## src/rtl/fwd_hazard_unit.sv

```systemverilog
// Operand bypass select, load-use and multiplier hazard detection,
// single-slot multiplier scoreboard and saturating stall counter.
module fwd_hazard_unit #(
   parameter int REG_AW  = 5,
   parameter int NUM_SRC = 2,
   parameter int MUL_LAT = 3,
   parameter int CNT_W   = 16
) (
   input  logic                      clk,
   input  logic                      reset,
   input  logic [NUM_SRC*REG_AW-1:0] src_DX,
   input  logic [NUM_SRC*REG_AW-1:0] src_FD,
   input  logic [NUM_SRC-1:0]        src_used_FD,
   input  logic [REG_AW-1:0]         rd_FD,
   input  logic                      regWrite_FD,
   input  logic                      mul_issue_FD,
   input  logic [REG_AW-1:0]         rd_DX,
   input  logic                      regWrite_DX,
   input  logic                      memRead_DX,
   input  logic                      mul_start_DX,
   input  logic [REG_AW-1:0]         rd_XM,
   input  logic                      regWrite_XM,
   input  logic [REG_AW-1:0]         rd_MW,
   input  logic                      regWrite_MW,
   output logic [2*NUM_SRC-1:0]      fwd_sel,
   output logic                      stall_FD,
   output logic                      bubble_DX,
   output logic                      mul_done,
   output logic [REG_AW-1:0]         mul_rd,
   output logic                      mul_err,
   output logic [CNT_W-1:0]          stall_count
);

   localparam int CW = (MUL_LAT > 2) ? $clog2(MUL_LAT) : 1;
   localparam logic [CW-1:0] CNT_LOAD = CW'(MUL_LAT - 1);

   logic          busy;
   logic [CW-1:0] cnt;
   logic          load_use;
   logic          mul_haz;
   logic          mul_stall;

   assign mul_done = !reset && busy && (cnt == '0);

   always_comb begin
      fwd_sel = '0;
      for (int i = 0; i < NUM_SRC; i++) begin
         logic [REG_AW-1:0] s;
         s = src_DX[i*REG_AW +: REG_AW];
         if (s == '0)
            fwd_sel[2*i +: 2] = 2'b00;
         else if (mul_done && mul_rd == s)
            fwd_sel[2*i +: 2] = 2'b11;
         else if (regWrite_XM && rd_XM == s)
            fwd_sel[2*i +: 2] = 2'b10;
         else if (regWrite_MW && rd_MW == s)
            fwd_sel[2*i +: 2] = 2'b01;
      end
   end

   always_comb begin
      load_use = 1'b0;
      mul_haz  = mul_issue_FD;
      if (regWrite_FD && rd_FD == mul_rd && rd_FD != '0)
         mul_haz = 1'b1;
      for (int i = 0; i < NUM_SRC; i++) begin
         logic [REG_AW-1:0] s;
         s = src_FD[i*REG_AW +: REG_AW];
         if (src_used_FD[i] && s == rd_DX)
            load_use = 1'b1;
         if (src_used_FD[i] && s == mul_rd && s != '0)
            mul_haz = 1'b1;
      end
      load_use = load_use && memRead_DX && regWrite_DX && (rd_DX != '0);
   end

   // the dependent op is released at cnt==1 so it reaches DX exactly at mul_done
   assign mul_stall = !reset && busy && (cnt > CW'(1)) && mul_haz;
   assign stall_FD  = load_use || mul_stall;
   assign bubble_DX = stall_FD;

   always_ff @(posedge clk) begin
      if (reset) begin
         busy        <= 1'b0;
         cnt         <= '0;
         mul_rd      <= '0;
         mul_err     <= 1'b0;
         stall_count <= '0;
      end else begin
         if (stall_FD && stall_count != '1)
            stall_count <= stall_count + CNT_W'(1);
         if (!busy) begin
            if (mul_start_DX) begin
               busy   <= 1'b1;
               cnt    <= CNT_LOAD;
               mul_rd <= rd_DX;
            end
         end else if (cnt != '0) begin
            cnt <= cnt - CW'(1);
            if (mul_start_DX)
               mul_err <= 1'b1;
         end else if (mul_start_DX) begin
            cnt    <= CNT_LOAD;
            mul_rd <= rd_DX;
         end else begin
            busy <= 1'b0;
         end
      end
   end

endmodule

```

## config.mk

```make
export PLATFORM = asap7
export DESIGN_NAME = fwd_hazard_unit
export DESIGN_NICKNAME = d
export VERILOG_FILES = /design/src/rtl/fwd_hazard_unit.sv
export SDC_FILE = /design/constraint.sdc
export NUM_CORES = 1
export LEC_CHECK = 0
export BUFFER_PORTS_ARGS = -buffer_cell BUFx2_ASAP7_75t_R
export CAP_MARGIN = 10
export CORE_UTILIZATION = 48
export CORNER = TC
export CTS_BUF_LIST = BUFx4_ASAP7_75t_R
export CTS_CLUSTER_DIAMETER = 8
export DETAILED_ROUTE_END_ITERATION = 16
export GPL_ROUTABILITY_DRIVEN = 1
export PLACE_DENSITY_LB_ADDON = 0.3
export SLEW_MARGIN = 20
export SYNTH_ARGS = -nofsm -noshare
export SYNTH_HDL_FRONTEND = slang
export SYNTH_SLANG_ARGS = --single-unit
```

## constraint.sdc

```tcl
# times in ps, capacitances in fF
create_clock -name clk -period 550 [get_ports clk]
set_input_delay 27.5 -clock clk [delete_from_list [all_inputs] [get_ports clk]]
set_output_delay 27.5 -clock clk [all_outputs]
set_load 0.5 [all_outputs]
```

==> qor.yml, run 1 <==
status: "complete, no violations"
utilization: 0.581
p_leak_nw: 38.3
clock-sinks: 25
clkLatencyLatePin_ps: 55
arrival_ps: 489
cts-root-buf: "BUFx4"
die_w_microns: 10.9
period_needed_ps: 437
grt_max_degree: 22
power_frac_seq: 0.442
grt_pass1_vias: 2938
postSynth.asyncResetShare: 0
setup_viol: 0
clock_path_buffers: 2
p_int_uw: 93.4
drtIter0Drc: 81
crit_chain: "OR5x1, OR5x2, OR2x2, AND3x1, AO221x1, OA211x2"
grt_pass1_wl_mm: 1.33
worst_pin_slew_ps: 141
io_pins: 80
clkPwrFrac: 0.218
num_rows: 32
finalHoldViolCount: 0
wl_per_cell_microns: 1.85
viasPerCell: 7.06
postCtsSetupBuffers: 0
slew_violations: 0
critPathMaxStageDelay_ps: 82
worstPathRequired_ps: 602
hold_depth: 2
antenna_left: 0
n_antenna_cell: 0
critPathCaptureType: "register"
dr_wl_m3_microns: 382
track_usage: 0.0815
cts_resized: 0
cts_max_level: 1
critPathSlowestCell: "DFFHQNx1"
multi_input_area_sq_um: 27.7
cap_violations: 0
area_growth_pct: 16.2
hold_start: "reset"
cts_hold_buf: 0
die_y_microns: 10.9
ys_ff_latch: 25
start_kind: "register"
gr-total-overflow: 0
n_fill_cell: 436
reg2reg_depth: 6
wl_m4_microns: 75
layout.nets: 421
ir_drop_mv: 1.35
hold_path_end: "stall_count[15]"
finalCritPeriodShare: 0.795
p_sw_uw: 38.5
synth_cell_types: 36
skew_ps: 3.33
r2r_start: "stall_count[0]"
dr_total_vias: 3059
p_sw_frac: 0.291
syn_avg_cell_area_sq_um: 0.125
timing.setup.tns_ps: 0
place_hpwl_microns: 653
critPathKind: "reg2reg"
start_util: 0.500
port_buffers: 79
drc_errors: 0
relSlewSlack: 0.558
final_layout_size_suffix_gt1_frac: 0.542
tritoncts: "built"
die_area_sq_um: 119
synth_seq_area_share: 0.190
drt_pre_antenna_iters: 4
combPwrFrac: 0.340
crit_path_max_fanout: 20
synth_flop_cell: "DFFHQNx1"
drt_wl_total_microns: 800
hp-class: "in2reg"
r2r_slack_ps: 113
netlist_area_sq_um: 38.3
power_uw: 132
cts-buffers-inserted: 3
gp_congestion: 0.536
clk_pin_slew_worst_paths_ps: 29
wl_m2_microns: 305
synth_warnings: 1
clock.fmax_mhz: 2290
coreArea_sq_um: 76.5
powerDensity_mw_per_mm2: 2970
grt_setup_unrepaired: "no"
seq_area_sq_um: 7.29
timing.rr.end: "stall_count[1]"
synthCells: 306
synth_nets: 357
[synthesized netlist by cell type, drive strengths merged (2+ instances only)]
cell,instances,area (sq um)
AND2,18,1.57
AND5,2,0.233
OAI21,4,0.467
NAND2,5,0.554
BUF,20,1.82
OA21,12,1.22
AND3,14,1.22
XNOR2,23,3.69
AOI221,8,1.63
AO21,15,1.31
OR3,7,0.612
INV,33,1.44
OR4,7,0.714
OA31,5,1.09
NOR2,15,1.31
OR5,6,0.714
OA211,16,1.87
DFFHQN,25,7.29
AOI211,2,0.350
OR2,8,0.700
AO32,7,0.816
AND4,19,1.97
XOR2,28,4.49
[kinds of logic (layout without fill, tap and decap cells)]
| kind of cell | Yosys count | in the layout | share of synthesized area |
|---|---|---|---|
| AO/OA/AOI/OAI | 75 | 75 | 0.256 |
| XOR/XNOR | 51 | 51 | 0.214 |
| buffers and inverters | 53 | 116 | 0.0853 |
| flip-flops | 25 | 25 | 0.190 |
| AND/OR/NAND/NOR | 102 | 102 | 0.255 |
[how the worst max path moves through the flow]
stage                              start        endpoint  slack, ps
after CTS                 stall_count[0]  stall_count[1]        116
final                     stall_count[0]  stall_count[1]        113
after detailed placement  stall_count[0]  stall_count[3]        118
after floorplan           stall_count[1]  stall_count[8]        178
after global routing      stall_count[0]  stall_count[1]        104
after global placement    stall_count[0]  stall_count[1]        125
[placed cells by master, fill, tap and decap left out, types with 14 or more instances in the layout]
master	instances
BUFx2	79
AO21x1	15
XOR2x2	28
XNOR2x2	23
INVx1	33
AND2x2	18
OA211x2	16
DFFHQNx1	25
AND4x1	17
AND3x1	14
NOR2x1	15
[layout make-up]
cell class                      count  area share
Clock inverter                      1     0.00197
Inverter                           33      0.0324
Tap cell                           64      0.0420
Clock buffer                        3     0.00688
Timing Repair Buffer               79       0.129
Sequential cell                    25       0.164
Multi-Input combinational cell    228       0.623
[flip-flops by register name, summed over array words and instances, names as in the netlist]
signal and flops:
stall_count 16, busy 1, mul_rd 5, cnt 2
mul_err 1
[critical path: cells and delay by family, from the launching register on]
| family | cells | cell delay (ps) |
|---|---|---|
| compound gates | 2 | 78 |
| flops | 1 | 82 |
| simple gates | 4 | 268 |
[power groups by stage]
stage	Combinational [mW]	Sequential, mW	Clock [mW]
after CTS	0.0448	0.0584	0.0290
after global placement	0.0443	0.0607	0
after detailed placement	0.0448	0.0607	0
after global routing	0.0467	0.0586	0.0306
final	0.0448	0.0584	0.0288
after floorplan	0.0352	0.0581	0
[stage by stage]
stage	hold WS (ps)	cell area, sq um	std cells	worst slack [ps]
2_1_floorplan	46.9	38.3	306	178
4_1_cts	5.14	44.5	433	116
6_report	5.24	44.5	433	113
3_3_place_gp	54.3	44.1	429	125
3_5_place_dp	56.0	44.1	429	118
5_1_grt	4.32	44.5	433	104
[layer usage]
metal  GRT usage  part of all wire  up-vias
M5        0.0286             0.046        0
M4        0.0309             0.094       36
M1             -                 -     1223
M7             0                 0        -
M6             0                 0        0
M2         0.175              0.38     1626
M3         0.162              0.48      174
Power figures use the tool's default switching activity.
==> run 2: changes to the inputs <==
--- a/config.mk
+++ b/config.mk
@@ -5,6 +5,7 @@
 export SDC_FILE = /design/constraint.sdc
 export NUM_CORES = 1
 export LEC_CHECK = 0
+export ABC_AREA = 1
 export BUFFER_PORTS_ARGS = -buffer_cell BUFx2_ASAP7_75t_R
 export CAP_MARGIN = 10
 export CORE_UTILIZATION = 48
==> constraint.sdc (replaced) <==
# times in ps, capacitances in fF
create_clock -name clk -period 390 [get_ports clk]
set_input_delay 19.5 -clock clk [delete_from_list [all_inputs] [get_ports clk]]
set_output_delay 19.5 -clock clk [all_outputs]
set_load 0.5 [all_outputs]
==> run 2 against run 1 <==
  * Clock skew up 0.19 ps
  * Die area down 1.8%
  * Global-route usage down 0.40 points
  * Final cell count up 4.4%
  * Critical path type unchanged
  * Register-to-register slack worse by 60 ps
  * Largest power group unchanged
  * Flip-flop and latch count unchanged
  * Critical path depth up 4
  * Wire length down 7.6%
  * Sequential power up 41%
  * First-iteration DRC count down 54%
==> qor.yml, run 2 <==
antenna_left: 0  # unchanged
dp.cells: 447  # +4.2%
skew_ps: 3.52  # +0.193 ps
synth_area_leaders: "DFFHQNx1, XNOR2x2, XOR2x2, AOI21x1, OAI21x1"
die_w_microns: 10.8  # -0.91%
synthCells: 310  # +1.3%
synth_common_cells: "INVx1, DFFHQNx1, NAND2x1"
synth_warnings: 1  # unchanged
die_area_sq_um: 117  # -1.8%
power_frac_seq: 0.430  # -0.012
layout_commonest_cell: "BUFx2"
clkPwrFrac: 0.217  # about the same
start_util: 0.492  # -0.00805
crit_path_max_fanout: 11  # -45%
synth_seq_area_share: 0.195  # +0.00430
area_growth_pct: 20.2
reg2reg_depth: 10  # +4
cap_violations: 0  # unchanged
n_antenna_cell: 0  # unchanged
clock-sinks: 25  # unchanged
grt_setup_unrepaired: "no"
hold_start: "mul_start_DX"
finalCritPeriodShare: 0.866  # +0.0707
coreArea_sq_um: 76.0  # -0.61%
ir_drop_mv: 1.68  # +24%
p_sw_uw: 60.0  # +56%
netlist_area_sq_um: 37.4  # -2.2%
drc_errors: 0  # unchanged
die_y_microns: 10.8  # -0.91%
synth_flop_cell: "DFFHQNx1"
timing.setup.tns_ps: 0  # unchanged
largest_reg_flops: 16  # unchanged
layout.cells.non_filler: 452  # +4.4%
drt_pre_antenna_iters: 2  # -2
relSlewSlack: 0.726  # +0.168
postCtsSetupBuffers: 0  # unchanged
critPathKind: "reg2reg"
drtIter0Drc: 37  # -54%
cts-root-buf: "BUFx4"
layout_common_cells: "BUFx2, INVx1, NAND2x1, DFFHQNx1"
path_delay_family: "compound AO/OA/AOI/OAI gates"
fin_area_sq_um: 45.0  # +1.1%
powerDensity_mw_per_mm2: 4250  # +43%
ys_ff_latch: 25  # unchanged
yosysMostFrequentCell: "INVx1"
place_hpwl_microns: 646  # -1.2%
start_kind: "register"
num_rows: 32  # unchanged
r2r_slack_ps: 52  # -60 ps
p_sw_frac: 0.314  # +0.0223
p_leak_nw: 38.1  # -0.53%
slew_violations: 0  # unchanged
clk_pin_slew_worst_paths_ps: 25  # -4 ps
grt_pass1_wl_mm: 1.23  # -7.5%
viasPerCell: 6.19  # -12%
postSynth.asyncResetShare: 0  # unchanged
setup_viol: 0  # unchanged
fin_ws_ps: 52.2  # -60.3 ps
placed_area_sq_um: 44.5  # +0.96%
clkLatencyLatePin_ps: 54  # about the same
synth_nets: 361  # +1.1%
syn_avg_cell_area_sq_um: 0.121  # -3.5%
cts-buffers-inserted: 3  # unchanged
worst_pin_slew_ps: 87.6  # -53.8 ps
io_pins: 80  # unchanged
tritoncts: "built"
finalHoldViolCount: 0  # unchanged
crit_top_cell: "OAI21x1"
pre_cts_ws_ps: 52.1  # -66.4 ps
hold_depth: 3  # +1
synth_cell_types: 33  # -8.3%
timing.rr.end: "stall_count[9]"
gp_congestion: 0.575  # +7.4%
wl_per_cell_microns: 1.63  # -12%
combPwrFrac: 0.353  # +0.013
largest_register: "stall_count"
synth_top_area_share: 0.195  # +0.00430
crit_chain: "NAND2x1, NOR2x1, OAI21x1, INVx1, OAI21x1, OAI21x1, AOI21x1, BUFx6f, NAND2x2, AOI21x1"
port_buffers: 79  # unchanged
grt_pass1_vias: 2857  # -2.8%
hold_path_end: "busy"
drt_wl_total_microns: 739  # -7.6%
synth.largest_area_cell: "DFFHQNx1"
critPathSlowestCell: "DFFHQNx1"
clock_path_buffers: 2  # unchanged
largestRegisters: "stall_count: 16 flops, mul_rd: 5 flops, cnt: 2 flops"
cts_max_level: 1  # unchanged
critPathCaptureType: "register"
arrival_ps: 379  # -110 ps
grt_max_degree: 14  # -36%
crit_buf_inv: 2  # +2
status: "complete, no violations"
hp-class: "in2reg"
p_int_uw: 131  # +40%
layout.nets: 440  # +4.5%
critPathMaxStageDelay_ps: 86  # +4 ps
critPathLaunch: "mul_rd[0]"
dr_total_vias: 2799  # -8.5%
r2r_start: "mul_rd[0]"
clock.fmax_mhz: 2960  # +30%
utilization: 0.592  # +0.0103
final_layout_size_suffix_gt1_frac: 0.448  # -0.0936
gr-total-overflow: 0  # unchanged
period_needed_ps: 338  # -99.7 ps
worstPathRequired_ps: 431  # -171 ps
track_usage: 0.0775  # -0.00399
## run 2: cell count changes after synthesis, moves of 9 or more
| cell | change |
|---|---|
| BUFx2 | -9 |
| AOI21x1 | +23 |
| AND2x2 | -9 |
| XOR2x2 | -10 |
| NAND2x2 | +10 |
| AND4x1 | -16 |
| NAND2x1 | +22 |
| OA211x2 | -11 |
| OAI21x1 | +20 |
| INVx1 | +15 |
| AO21x1 | -9 |
## run 2: routing by layer
layer	track usage	part of all wire	wire, microns
M2	0.167	0.39	287
M3	0.157	0.48	353
M4	0.0221	0.074	55
M5	0.0299	0.057	42
M6	0	0	0
M7	0	0	0
## run 2: worst max-delay path by stage
stage | cells past startpoint | end | slack [ps]
3_5_place_dp | 10 | stall_count[10] | 52
5_1_grt | 8 | stall_FD | 35
6_report | 10 | stall_count[9] | 52
2_1_floorplan | 11 | stall_count[12] | 71
4_1_cts | 8 | stall_FD | 49
3_3_place_gp | 10 | stall_count[6] | 57
## run 2: metrics by stage
step / hold slack, ps / power [mW]
floorplan: 30.2 / 0.134
global placement: 52.1 / 0.153
detailed placement: 52.1 / 0.153
CTS: 7.47 / 0.192
global route: 7.32 / 0.197
finish: 8.33 / 0.191
## run 2: area by class of cell
| cell class | count | area (sq um) |
|---|---|---|
| fillers | 452 | 31.1 |
| multi-input cells | 220 | 26.6 |
| flip-flops and latches | 25 | 7.29 |
| repair buffers | 86 | 6.42 |
| inverters | 53 | 2.41 |
| well taps | 64 | 1.87 |
| clock buffers | 4 | 0.408 |
## run 2: what timing repair did
action	in CTS	in global routing
gates resized for setup	0	0
hold endpoints to repair	2	0
hold buffers	1	0
## run 2: power groups by stage
| stage | Combinational [mW] | Clock, mW | Sequential [mW] |
|---|---|---|---|
| 4_1_cts | 0.0679 | 0.0421 | 0.0823 |
| 3_3_place_gp | 0.0671 | 0 | 0.0854 |
| 3_5_place_dp | 0.0676 | 0 | 0.0855 |
| 2_1_floorplan | 0.0513 | 0 | 0.0823 |
| 6_report | 0.0676 | 0.0414 | 0.0822 |
| 5_1_grt | 0.0708 | 0.0438 | 0.0825 |
## run 2: cell families (layout without fill, tap and decap cells)
kind of cell / after synthesis / after routing / share of synthesized area
AO/OA/AOI/OAI: 85 / 85 / 0.270
XOR/XNOR: 39 / 39 / 0.167
buffers and inverters: 65 / 143 / 0.0946
flip-flops: 25 / 25 / 0.195
AND/OR/NAND/NOR: 96 / 96 / 0.273
## run 2: tightest hold or removal path: stages
cell and delay [ps]:
BUFx2 15, BUFx2 20, OA21x2 23
